## src/rtl/y86_mem_pkg.sv

```systemverilog
// Shared types and defaults for the Y86-64 data-memory access controller.
// Port indices double as the round-robin pointer encoding.
package y86_mem_pkg;

  typedef enum logic [2:0] {
    ST_IDLE   = 3'd0,
    ST_ACCESS = 3'd1,
    ST_WAIT   = 3'd2,
    ST_RESP   = 3'd3,
    ST_ERR    = 3'd4
  } state_e;

  localparam int unsigned AW_DEF         = 13;
  localparam logic [63:0] ADDR_LIMIT_DEF = 64'd258;

  localparam logic PORT_MEM = 1'b0;
  localparam logic PORT_AUX = 1'b1;

endpackage

```

## src/rtl/rr_arb2.sv

```systemverilog
// Two-way round-robin arbiter: a lone request always wins, a tie goes to
// the port named by ptr. The owner of ptr advances it on every grant.
module rr_arb2
  import y86_mem_pkg::*;
(
  input  logic [1:0] req,
  input  logic       en,
  input  logic       ptr,
  output logic [1:0] gnt
);

  always_comb begin
    gnt = 2'b00;
    if (en) begin
      if (req == 2'b11) begin
        gnt = (ptr == PORT_AUX) ? 2'b10 : 2'b01;
      end else begin
        gnt = req;
      end
    end
  end

endmodule

```

## src/rtl/dmem_access_ctrl.sv

```systemverilog
// Serialises two requesters onto the single-port data RAM, one transaction
// in flight, with a fixed read latency and out-of-range address trapping.
module dmem_access_ctrl
  import y86_mem_pkg::*;
#(
  parameter int unsigned AW         = AW_DEF,
  parameter logic [63:0] ADDR_LIMIT = ADDR_LIMIT_DEF,
  parameter int          RD_LAT     = 1
) (
  input  logic          clk,
  input  logic          rst_n,
  input  logic          p0_req,
  input  logic          p0_we,
  input  logic [63:0]   p0_addr,
  input  logic [63:0]   p0_wdata,
  output logic          p0_gnt,
  output logic          p0_rvalid,
  output logic [63:0]   p0_rdata,
  output logic          p0_err,
  input  logic          p1_req,
  input  logic          p1_we,
  input  logic [63:0]   p1_addr,
  input  logic [63:0]   p1_wdata,
  output logic          p1_gnt,
  output logic          p1_rvalid,
  output logic [63:0]   p1_rdata,
  output logic          p1_err,
  output logic          ram_en,
  output logic          ram_we,
  output logic [AW-1:0] ram_addr,
  output logic [63:0]   ram_wdata,
  input  logic [63:0]   ram_rdata,
  output logic [2:0]    dbg_state
);

  if (RD_LAT < 1 || RD_LAT > 7) begin : g_bad_rd_lat
    $error("dmem_access_ctrl: RD_LAT must be within 1..7");
  end

  state_e          state_q, state_d;
  logic            port_q, port_d;
  logic            we_q, we_d;
  logic [AW-1:0]   addr_q, addr_d;
  logic [63:0]     wdata_q, wdata_d;
  logic [63:0]     rdata_q, rdata_d;
  logic [2:0]      cnt_q, cnt_d;
  logic            rr_ptr_q, rr_ptr_d;
  logic [1:0]      gnt;
  logic [63:0]     sel_addr;

  // Handshake: a requester holds req with we/addr/wdata stable until it sees
  // gnt high; the fields are captured on that edge. Exactly one rvalid pulse
  // (with err) follows on the same port. Grants are only issued from IDLE.
  rr_arb2 u_arb (
    .req ({p1_req, p0_req}),
    .en  ((state_q == ST_IDLE) && rst_n),
    .ptr (rr_ptr_q),
    .gnt (gnt)
  );

  assign sel_addr = gnt[1] ? p1_addr : p0_addr;

  always_ff @(posedge clk or negedge rst_n) begin
    if (!rst_n) begin
      state_q  <= ST_IDLE;
      port_q   <= PORT_MEM;
      we_q     <= 1'b0;
      addr_q   <= '0;
      wdata_q  <= '0;
      rdata_q  <= '0;
      cnt_q    <= '0;
      rr_ptr_q <= PORT_MEM;
    end else begin
      state_q  <= state_d;
      port_q   <= port_d;
      we_q     <= we_d;
      addr_q   <= addr_d;
      wdata_q  <= wdata_d;
      rdata_q  <= rdata_d;
      cnt_q    <= cnt_d;
      rr_ptr_q <= rr_ptr_d;
    end
  end

  always_comb begin
    state_d  = state_q;
    port_d   = port_q;
    we_d     = we_q;
    addr_d   = addr_q;
    wdata_d  = wdata_q;
    rdata_d  = rdata_q;
    cnt_d    = cnt_q;
    rr_ptr_d = rr_ptr_q;
    case (state_q)
      ST_IDLE: begin
        if (|gnt) begin
          port_d   = gnt[1];
          we_d     = gnt[1] ? p1_we : p0_we;
          addr_d   = sel_addr[AW-1:0];
          wdata_d  = gnt[1] ? p1_wdata : p0_wdata;
          rr_ptr_d = ~gnt[1];
          // Range check uses the full 64-bit address, not the truncated RAM index.
          state_d  = (sel_addr >= ADDR_LIMIT) ? ST_ERR : ST_ACCESS;
        end
      end
      ST_ACCESS: begin
        cnt_d   = 3'(RD_LAT);
        state_d = ST_WAIT;
      end
      ST_WAIT: begin
        if (cnt_q == 3'd1) begin
          rdata_d = we_q ? 64'd0 : ram_rdata;
          state_d = ST_RESP;
        end else begin
          cnt_d = cnt_q - 3'd1;
        end
      end
      ST_RESP, ST_ERR: state_d = ST_IDLE;
      default:         state_d = ST_IDLE;
    endcase
  end

  always_comb begin
    p0_rvalid = 1'b0;
    p0_rdata  = '0;
    p0_err    = 1'b0;
    p1_rvalid = 1'b0;
    p1_rdata  = '0;
    p1_err    = 1'b0;
    ram_en    = 1'b0;
    ram_we    = 1'b0;
    ram_addr  = '0;
    ram_wdata = '0;
    case (state_q)
      ST_ACCESS: begin
        ram_en    = 1'b1;
        ram_we    = we_q;
        ram_addr  = addr_q;
        ram_wdata = wdata_q;
      end
      ST_RESP: begin
        if (port_q == PORT_MEM) begin
          p0_rvalid = 1'b1;
          p0_rdata  = rdata_q;
        end else begin
          p1_rvalid = 1'b1;
          p1_rdata  = rdata_q;
        end
      end
      ST_ERR: begin
        if (port_q == PORT_MEM) begin
          p0_rvalid = 1'b1;
          p0_err    = 1'b1;
        end else begin
          p1_rvalid = 1'b1;
          p1_err    = 1'b1;
        end
      end
      default: ;
    endcase
  end

  assign p0_gnt    = gnt[0];
  assign p1_gnt    = gnt[1];
  assign dbg_state = state_q;

endmodule

```

## config.mk

```make
export PLATFORM = ihp-sg13g2
export DESIGN_NAME = dmem_access_ctrl
export DESIGN_NICKNAME = d
export VERILOG_FILES = /design/src/rtl/y86_mem_pkg.sv /design/src/rtl/rr_arb2.sv /design/src/rtl/dmem_access_ctrl.sv
export SDC_FILE = /design/constraint.sdc
export NUM_CORES = 1
export LEC_CHECK = 0
export BUFFER_PORTS_ARGS = -buffer_cell sg13g2_buf_4
export CAP_MARGIN = 20
export CORE_MARGIN = 20
export CORE_UTILIZATION = 40
export DETAILED_ROUTE_END_ITERATION = 8
export GPL_TIMING_DRIVEN = 0
export PLACE_DENSITY = 0.73
export SKIP_CTS_REPAIR_TIMING = 1
export SLEW_MARGIN = 0
export SYNTH_ARGS = -nofsm -noshare
export SYNTH_HDL_FRONTEND = slang
export SYNTH_SLANG_ARGS = --single-unit
```

## constraint.sdc

```tcl
create_clock -name clk -period 1.55 [get_ports clk]
set_clock_uncertainty 0.15 [all_clocks]
set_input_delay 0.2325 -clock clk [delete_from_list [all_inputs] [get_ports clk]]
set_output_delay 0.2325 -clock clk [all_outputs]
set_load 0.05 [all_outputs]
```

==> flow_summary.json, run 1 <==
{
  "drt-total-wl_mm": 80.9,
  "clock-root-buffer": "buf_8",
  "routed_via_density": 6.43,
  "violations": "hold timing, fanout limit, setup timing",
  "drc_errors": 0,
  "dp_hpwl_mm": 49.9,
  "nWellTaps": 0,
  "yosysSeqAreaShare_pct": 49.6,
  "synth_cells": 971,
  "fin_util_pct": 91.7,
  "area_delta_synth_final_pct": 124,
  "antenna_found_initial": 0,
  "drtIter0Drc": 1115,
  "grt_max_degree": 17,
  "max_clock_freq_mhz": 530,
  "wire_per_inst_um": 42.1,
  "ys_seq_elements": 150,
  "die_w_um": 232,
  "io_buffers": 541,
  "hold_viol": 1,
  "dr.pass1.iters": 5,
  "crit_path_end_kind": "primary output",
  "hold_path_class": "in -> reg",
  "fillers": 728,
  "final_antenna_net_count": 0,
  "antenna_cells": 0,
  "arrival_ps": 1510,
  "cts_tree": "built",
  "vias": 12400,
  "tightest_slew_ps": 348,
  "clkLatencyLatePin_ps": 370,
  "timing.slew.headroom_pct": 86.1,
  "first_global_vias": 9989,
  "clk_pin_slew_ps": 30,
  "cp.required_ps": 1170,
  "timing.final.crit_share_pct": 122,
  "fp-row-count": 50,
  "status": "finished with violations",
  "final-seq-area_mm2": 0.00735,
  "p_per_area_mw_per_mm2": 420,
  "syn-num-nets": 1297,
  "core_area_mm2": 0.0363,
  "grt_pass1_wl_mm": 82.5,
  "critPathLaunchType": "flip-flop",
  "drv_cap": 0,
  "ff2ff_path_depth": 15,
  "synth_area_mm2": 0.0148,
  "timing.hold.ws_ps": -8.53,
  "post-route-min-period_ps": 1890,
  "yosys.area.top_type": "dfrbpq_1",
  "whs_path_depth": 3,
  "clk_path_buf_depth": 3,
  "fin_cells": 1923,
  "start_util_pct": 40.8,
  "drv_fanout": 1,
  "p_leak_nw": 797,
  "grt_use_total_pct": 14.0,
  "power.total_mw": 14.0,
  "ys_top_cells_by_area": "dfrbpq_1, and2_1, o21ai_1, a22oi_1, nand2b_1",
  "grt-ovfl-total": 0,
  "crit_fanout": 8,
  "cts_made_buffers": 49,
  "syn_area_per_cell_um2": 15.3,
  "ys_types": 28,
  "place.gp.congestion": 0.712,
  "die_area_mm2": 0.0540,
  "nets": 2241,
  "ys_warn_count": 1,
  "ir_worst_vdd_mv": 9.85,
  "pin_count": 542,
  "h-tree-depth": 5,
  "final_max_slew_viol_count": 0,
  "multi_input_area_mm2": 0.00631,
  "drive_above_1_share_pct": 42.1,
  "setup_viol": 275,
  "criticalPathCategory": "reg -> out",
  "rsz0062_at_grt": "true",
  "setup_ws_ps": -338,
  "clock_sinks": 150,
  "dp_cells": 1611,
  "synth_top_area_share_pct": 49.6,
  "die_y_um": 232
}
Yosys cell counts:
cell type,count
nor2b_1,13
mux2_1,2
nor3_1,7
nor2_2,1
and2_1,208
buf_4,12
nand4_1,6
nand2_1,80
buf_2,36
buf_16,1
buf_8,9
nor4_1,28
inv_1,69
a21o_1,1
nand3_1,3
and4_1,3
a22oi_1,67
o21ai_1,150
or2_1,2
xnor2_1,1
and3_1,2
dfrbpq_1,150
buf_1,23
nor2_1,12
nand2b_1,68
a21oi_1,14
nand3b_1,2
or4_1,1
routing by layer:
layer | vias up | global-route usage (%) | wire length [µm]
Metal1 | 5257 | - | -
Metal2 | 6122 | 31.5 | 37700
Metal3 | 971 | 24.8 | 34500
Metal4 | 21 | 0.257 | 8400
Metal5 | - | 0 | 246
through the flow:
stage	setup slack (ps)	setup TNS, ps	hold WS (ps)	cell area [µm²]
after CTS	-1690	-240810	-145	25000
after floorplan	-10.2	-102	120	14900
after global routing	-424	-81590	-11.8	33300
after detailed placement	-1700	-189190	134	23500
after global placement	-935	-81510	129	22800
final	-338	-54820	-8.53	33300
state kept, by name (all words and copies together) (netlist names):
name       count
cnt_q          3
rdata_q       64
dbg_state      3
wdata_q       64
addr_q        13
port_q         1
rr_ptr_q       1
we_q           1
cell usage in the layout, fill, tap and decap left out, drive strengths merged:
| cell type | n |
|---|---|
| buf | 808 |
| dlygate4sd3 | 215 |
| and2 | 208 |
| o21ai | 150 |
| dfrbpq | 150 |
| nand2 | 80 |
| inv | 79 |
| nand2b | 68 |
| a22oi | 67 |
| nor4 | 28 |
| a21oi | 14 |
| nor2b | 13 |
| nor2 | 13 |
| nor3 | 7 |
| nand4 | 6 |
| nand3 | 3 |
| and4 | 3 |
| nand3b | 2 |
| and3 | 2 |
| or2 | 2 |
| mux2 | 2 |
| or4 | 1 |
| xnor2 | 1 |
| a21o | 1 |
final timing paths:
path	end	startpoint	slack (ps)
setup / recovery	p0_rdata[22]	dbg_state[2]	-340
hold / removal	wdata_q[29]	p0_wdata[29]	-9
setup reg to reg	wdata_q[32]	dbg_state[2]	-200
hold reg to reg	wdata_q[42]	wdata_q[42]	150
max in group asynchronous	wdata_q[4]	rst_n	410
min in group asynchronous	wdata_q[40]	rst_n	70
worst max-delay path: stages (launching register included):
cell,delay [ps]
dfrbpq_2,190
buf_8,80
buf_16,70
nor2_2,80
nand2_2,70
nor2_2,70
buf_8,90
buf_16,80
buf_8,70
buf_8,70
and2_1,130
buf_8,110
where the power goes:
part | switching (mW) | total (mW) | internal (mW)
logic | 1.24 | 2.82 | 1.58
clock network | 1.51 | 4.59 | 3.08
registers | 0.372 | 6.57 | 6.19
cell families (layout without fill, tap and decap cells):
group | count (synthesis) | in the layout | synth area share [%]
compound gates | 232 | 232 | 15.0
xor+xnor | 1 | 1 | 0.0980
buf+inv | 150 | 1102 | 8.78
flops | 150 | 150 | 49.6
mux | 2 | 2 | 0.245
simple gates | 436 | 436 | 26.2
final cells by class:
class / instances / area share, %
multi-input combinational: 671 / 19.0
sequential: 150 / 22.1
buffer: 73 / 4.99
clock inverter: 10 / 0.164
inverter: 69 / 1.14
timing repair buffer: 901 / 48.1
clock buffer: 49 / 4.52
Power figures use the tool's default switching activity.
==> run 2: changes to the inputs <==
- PLACE_DENSITY: 0.73 -> 0.72
- RECOVER_POWER: unset -> 25
- SYNTH_HIERARCHICAL: unset -> 1
==> flow_summary.json, run 2 <==
{
  "grt_pass1_wl_mm": 84.7,
  "grt_max_degree": 17,
  "status": "finished with violations",
  "start_util_pct": 41.1,
  "p_per_area_mw_per_mm2": 458,
  "synthMostInstantiatedCell": "and2_1",
  "max_clock_freq_mhz": 472,
  "cp.required_ps": 1650,
  "die_w_um": 237,
  "drv_cap": 0,
  "p_int_mw": 11.9,
  "syn_area_per_cell_um2": 15.7,
  "nWellTaps": 0,
  "synth_top_area_share_pct": 47.2,
  "cts_made_buffers": 49,
  "grt-ovfl-total": 0,
  "synth_area_mm2": 0.0156,
  "wl_metal2_mm": 41.9,
  "p_leak_nw": 842,
  "vias": 13500,
  "drc_errors": 0,
  "fin_cells": 1977,
  "arrival_ps": 2220,
  "wire_per_inst_um": 44.6,
  "seqPwrFrac_pct": 44.4,
  "clock_sinks": 150,
  "ys_top_cells_by_area": "dfrbpq_1, and2_1, a22oi_1, o21ai_1, nand2b_1",
  "criticalPathCategory": "in -> reg",
  "dp_hpwl_mm": 51.1,
  "ys_seq_elements": 150,
  "drive_above_1_share_pct": 40.7,
  "die_area_mm2": 0.0563,
  "clk_pin_slew_ps": 30,
  "fin_util_pct": 92.5,
  "ys.flop_type": "dfrbpq_1",
  "area_delta_synth_final_pct": 125,
  "pin_count": 542,
  "ys_types": 30,
  "die_y_um": 237,
  "crit_path_end_kind": "flip-flop",
  "drtIter0Drc": 1383,
  "h-tree-depth": 5,
  "dpl-instance-area_mm2": 0.0243,
  "ir_worst_vdd_mv": 15.4,
  "synth_commonest_cells": "and2_1, dfrbpq_1, o21ai_1",
  "clock_power_share_pct": 28.9,
  "final_max_slew_viol_count": 0,
  "yosysSeqAreaShare_pct": 47.2,
  "post-route-min-period_ps": 2120,
  "routed_via_density": 6.81,
  "violations": "fanout limit, setup timing",
  "wl_metal4_mm": 9.89,
  "hold_path_class": "in -> reg",
  "setup_viol": 295,
  "hold_viol": 0,
  "final_cell_mix": "buf_4, buf_8, dlygate4sd3_1",
  "whs_path_depth": 4,
  "syn-num-nets": 1321,
  "antenna_cells": 0,
  "power.total_mw": 16.1,
  "yosys.area.top_type": "dfrbpq_1",
  "clkLatencyLatePin_ps": 370,
  "setup_ws_ps": -568,
  "p_sw_share_pct": 26.3,
  "drv_fanout": 1,
  "antenna_found_initial": 0,
  "preCtsSetupSlack_ps": -1420,
  "cts_tree": "built",
  "critPathLaunchType": "primary input",
  "final_common_cell": "buf_4",
  "crit_fanout": 7,
  "rsz0062_at_grt": "true",
  "ys_warn_count": 4,
  "io_buffers": 541,
  "tightest_slew_ps": 322,
  "timing.slew.headroom_pct": 87.1,
  "timing.final.crit_share_pct": 137,
  "clock-root-buffer": "buf_8",
  "comb_power_share_pct": 26.7,
  "final_cell_area_mm2": 0.0351,
  "first_global_vias": 10600,
  "ff2ff_path_depth": 13,
  "wl_metal3_mm": 36.1,
  "fp-row-count": 51,
  "drt-total-wl_mm": 88.2,
  "final_antenna_net_count": 0,
  "core_area_mm2": 0.0379,
  "nets": 2295,
  "synth_cells": 995,
  "largestRegisters": "rdata_q: 64 flops, wdata_q: 64 flops, addr_q: 13 flops",
  "grt_use_total_pct": 13.6,
  "clk_path_buf_depth": 3,
  "p_sw_mw": 4.23,
  "place.gp.congestion": 0.651,
  "r2r_slack_ps": -530,
  "dp_cells": 1648,
  "dr.pass1.iters": 5
}
run 2: cell count changes in the layout (fill, tap and decap cells not counted), sizes merged, moves of 3 or more:
cell | previous run | this run
or4 | 1 | 5
buf | 808 | 853
nand4 | 6 | 3
and2 | 208 | 218
nor4 | 28 | 22
nor2 | 13 | 18
a22oi | 67 | 137
inv | 79 | 17
a21oi | 14 | 18
nor2b | 13 | 3
run 2: logic make-up after synthesis:
family          synth area share, %
buf+inv                        7.91
mux                           0.466
simple gates                   24.7
compound gates                 19.7
xor+xnor                     0.0932
flops                          47.2
run 2: layout make-up:
class | count | area [µm²]
buffer | 89 | 2100
clock buffer | 49 | 1500
clock inverter | 10 | 54.4
fill | 700 | 2850
inverter | 7 | 59.9
multi-input combinational | 744 | 7110
sequential | 150 | 7350
timing repair buffer | 928 | 16900
run 2: per-stage QoR:
stage | TNS, ps | hold slack (ps)
6_report | -90730 | 41.9
5_1_grt | -107560 | 20.8
4_1_cts | -232650 | -135
3_5_place_dp | -177630 | 126
3_3_place_gp | -95860 | 121
2_1_floorplan | -15090 | 112
run 2: worst paths after layout:
check                                   from            to
worst min-delay path              p1_addr[3]     addr_q[3]
worst max register to register  dbg_state[2]  dbg_state[0]
worst max-delay path                   rst_n  dbg_state[0]
worst min register to register     addr_q[7]     addr_q[7]
min in group asynchronous              rst_n     addr_q[5]
max in group asynchronous              rst_n   wdata_q[31]
run 2: power by group through the flow:
stage          sequential [mW]  clock [mW]  combinational, mW
2_1_floorplan             6.79           0               1.66
3_3_place_gp              6.92           0               2.51
3_5_place_dp              6.92           0               2.76
4_1_cts                   6.91        4.50               2.75
5_1_grt                   7.18        4.79               4.48
6_report                  7.14        4.65               4.29
run 2: layer usage:
metal | global-route usage [%] | share of wire [%]
Metal2 | 31.3 | 47
Metal3 | 23.7 | 41
Metal4 | 0 | 11
Metal5 | 0 | 0.42
run 2: critical path, cell delays in order:
cell and delay, ps:
buf_4 60, buf_1 160, buf_1 230, buf_2 210
and2_2 160, nand2_2 70, a21oi_2 90, buf_8 100
buf_16 70, buf_1 100, a22oi_1 120, or3_1 220
a221oi_1 240, a21o_1 160
==> run 3: changes to the inputs <==
- CTS_CLUSTER_DIAMETER: unset -> 150
- SETUP_SLACK_MARGIN: unset -> 0.3
==> flow_summary.json, run 3 (same netlist as run 2, synthesis figures left out) <==
{
  "drv_cap": 0,
  "dpl-instance-area_mm2": 0.0249,
  "crit_fanout": 7,
  "hold_viol": 0,
  "place.gp.congestion": 0.720,
  "grt_use_total_pct": 14.5,
  "criticalPathCategory": "reg -> reg",
  "tightest_slew_ps": 311,
  "first_global_vias": 10800,
  "post-route-min-period_ps": 2090,
  "status": "finished with violations",
  "max_clock_freq_mhz": 478,
  "fp-row-count": 51,
  "setup_ws_ps": -543,
  "p_per_area_mw_per_mm2": 448,
  "nWellTaps": 0,
  "dp_hpwl_mm": 53.9,
  "antenna_found_initial": 0,
  "clkLatencyLatePin_ps": 370,
  "grt_pass1_wl_mm": 89.5,
  "wire_per_inst_um": 42.4,
  "antenna_cells": 0,
  "crit_path_end_kind": "flip-flop",
  "final_cell_mix": "buf_4, buf_8, dlygate4sd3_1",
  "clk_pin_slew_ps": 30,
  "grt-ovfl-total": 0,
  "h-tree-depth": 5,
  "start_util_pct": 41.1,
  "timing.final.crit_share_pct": 135,
  "timing.slew.headroom_pct": 87.6,
  "core_area_mm2": 0.0379,
  "p_leak_nw": 835,
  "violations": "fanout limit, setup timing",
  "drv_fanout": 1,
  "arrival_ps": 2200,
  "dr.pass1.iters": 5,
  "timing.hold.ws_ps": 4.14,
  "cp.required_ps": 1650,
  "pin_count": 542,
  "ir_worst_vdd_mv": 16.5,
  "tns_ps": -96160,
  "vias": 13300,
  "rsz0062_at_grt": "true",
  "largestRegisters": "rdata_q: 64 flops, wdata_q: 64 flops, addr_q: 13 flops",
  "die_y_um": 237,
  "nets": 2311,
  "final_max_slew_viol_count": 0,
  "clock_sinks": 150,
  "preCtsSetupSlack_ps": -1460,
  "dp_cells": 1649,
  "final_antenna_net_count": 0,
  "routed_via_density": 6.65,
  "final_cell_area_mm2": 0.0344,
  "io_buffers": 541,
  "die_area_mm2": 0.0563,
  "drtIter0Drc": 1439,
  "clock-root-buffer": "buf_8",
  "fin_cells": 1994,
  "die_w_um": 237,
  "cts_made_buffers": 49,
  "drc_errors": 0,
  "final_common_cell": "buf_4",
  "hold_path_class": "in -> reg",
  "drive_above_1_share_pct": 49.3,
  "cts_tree": "built",
  "grt_max_degree": 17,
  "drt-total-wl_mm": 84.6,
  "setup_viol": 359,
  "critPathLaunchType": "flip-flop",
  "clk_path_buf_depth": 3,
  "area_delta_synth_final_pct": 121
}
[run 3: report_power, final]
| group | internal, mW | total, mW | switching, mW |
|---|---|---|---|
| Clock | 3.09 | 4.60 | 1.51 |
| Combinational | 2.07 | 3.80 | 1.73 |
| Sequential | 6.43 | 7.01 | 0.580 |
[run 3: critical path, cell delays in order (launching register included)]
cell and delay (ps):
dfrbpq_2 190, buf_8 80, buf_16 70, nor3_2 140, and2_2 150, nand2_2 60
a21oi_2 140, buf_8 120, buf_16 70, nor2b_2 90, nand4_1 120, or4_1 210
a221oi_1 150, buf_2 130, a21o_1 100
[run 3: metal layers]
| layer | wire [µm] | vias to the layer above | GRT usage [%] | part of all wire (%) |
|---|---|---|---|---|
| Metal2 | 39000 | 6640 | 32.3 | 46 |
| Metal4 | 8180 | 27 | 0.436 | 9.7 |
| Metal3 | 37100 | 999 | 26.0 | 44 |
| Metal1 | - | 5601 | - | - |
| Metal5 | 336 | - | 0 | 0.40 |
[run 3: final cells by class]
type                    count  area [µm²]
fillers                   870        3530
multi-input cells         744        7420
clock buffers              50        1510
clock inverters            10        54.4
inverters                   7        54.4
flip-flops and latches    150        7350
repair buffers            939       16100
plain buffers              94        1890
[run 3: final timing paths]
check | startpoint | to | slack [ps] | cells after the start
hold reg to reg | addr_q[11] | addr_q[11] | 140 | 2
setup / recovery | dbg_state[0] | dbg_state[0] | -540 | 14
max in group asynchronous | rst_n | wdata_q[19] | 250 | 5
min in group asynchronous | rst_n | wdata_q[51] | 240 | 3
setup reg to reg | dbg_state[0] | dbg_state[0] | -540 | 14
hold / removal | p1_addr[12] | addr_q[12] | 4 | 4
[run 3: through the flow]
step | power [mW] | utilization, %
final | 15.4 | 90.7
after global routing | 15.8 | 90.7
after CTS | 14.2 | 69.8
after detailed placement | 9.69 | 65.6
after global placement | 9.42 | 63.5
after floorplan | 8.45 | -
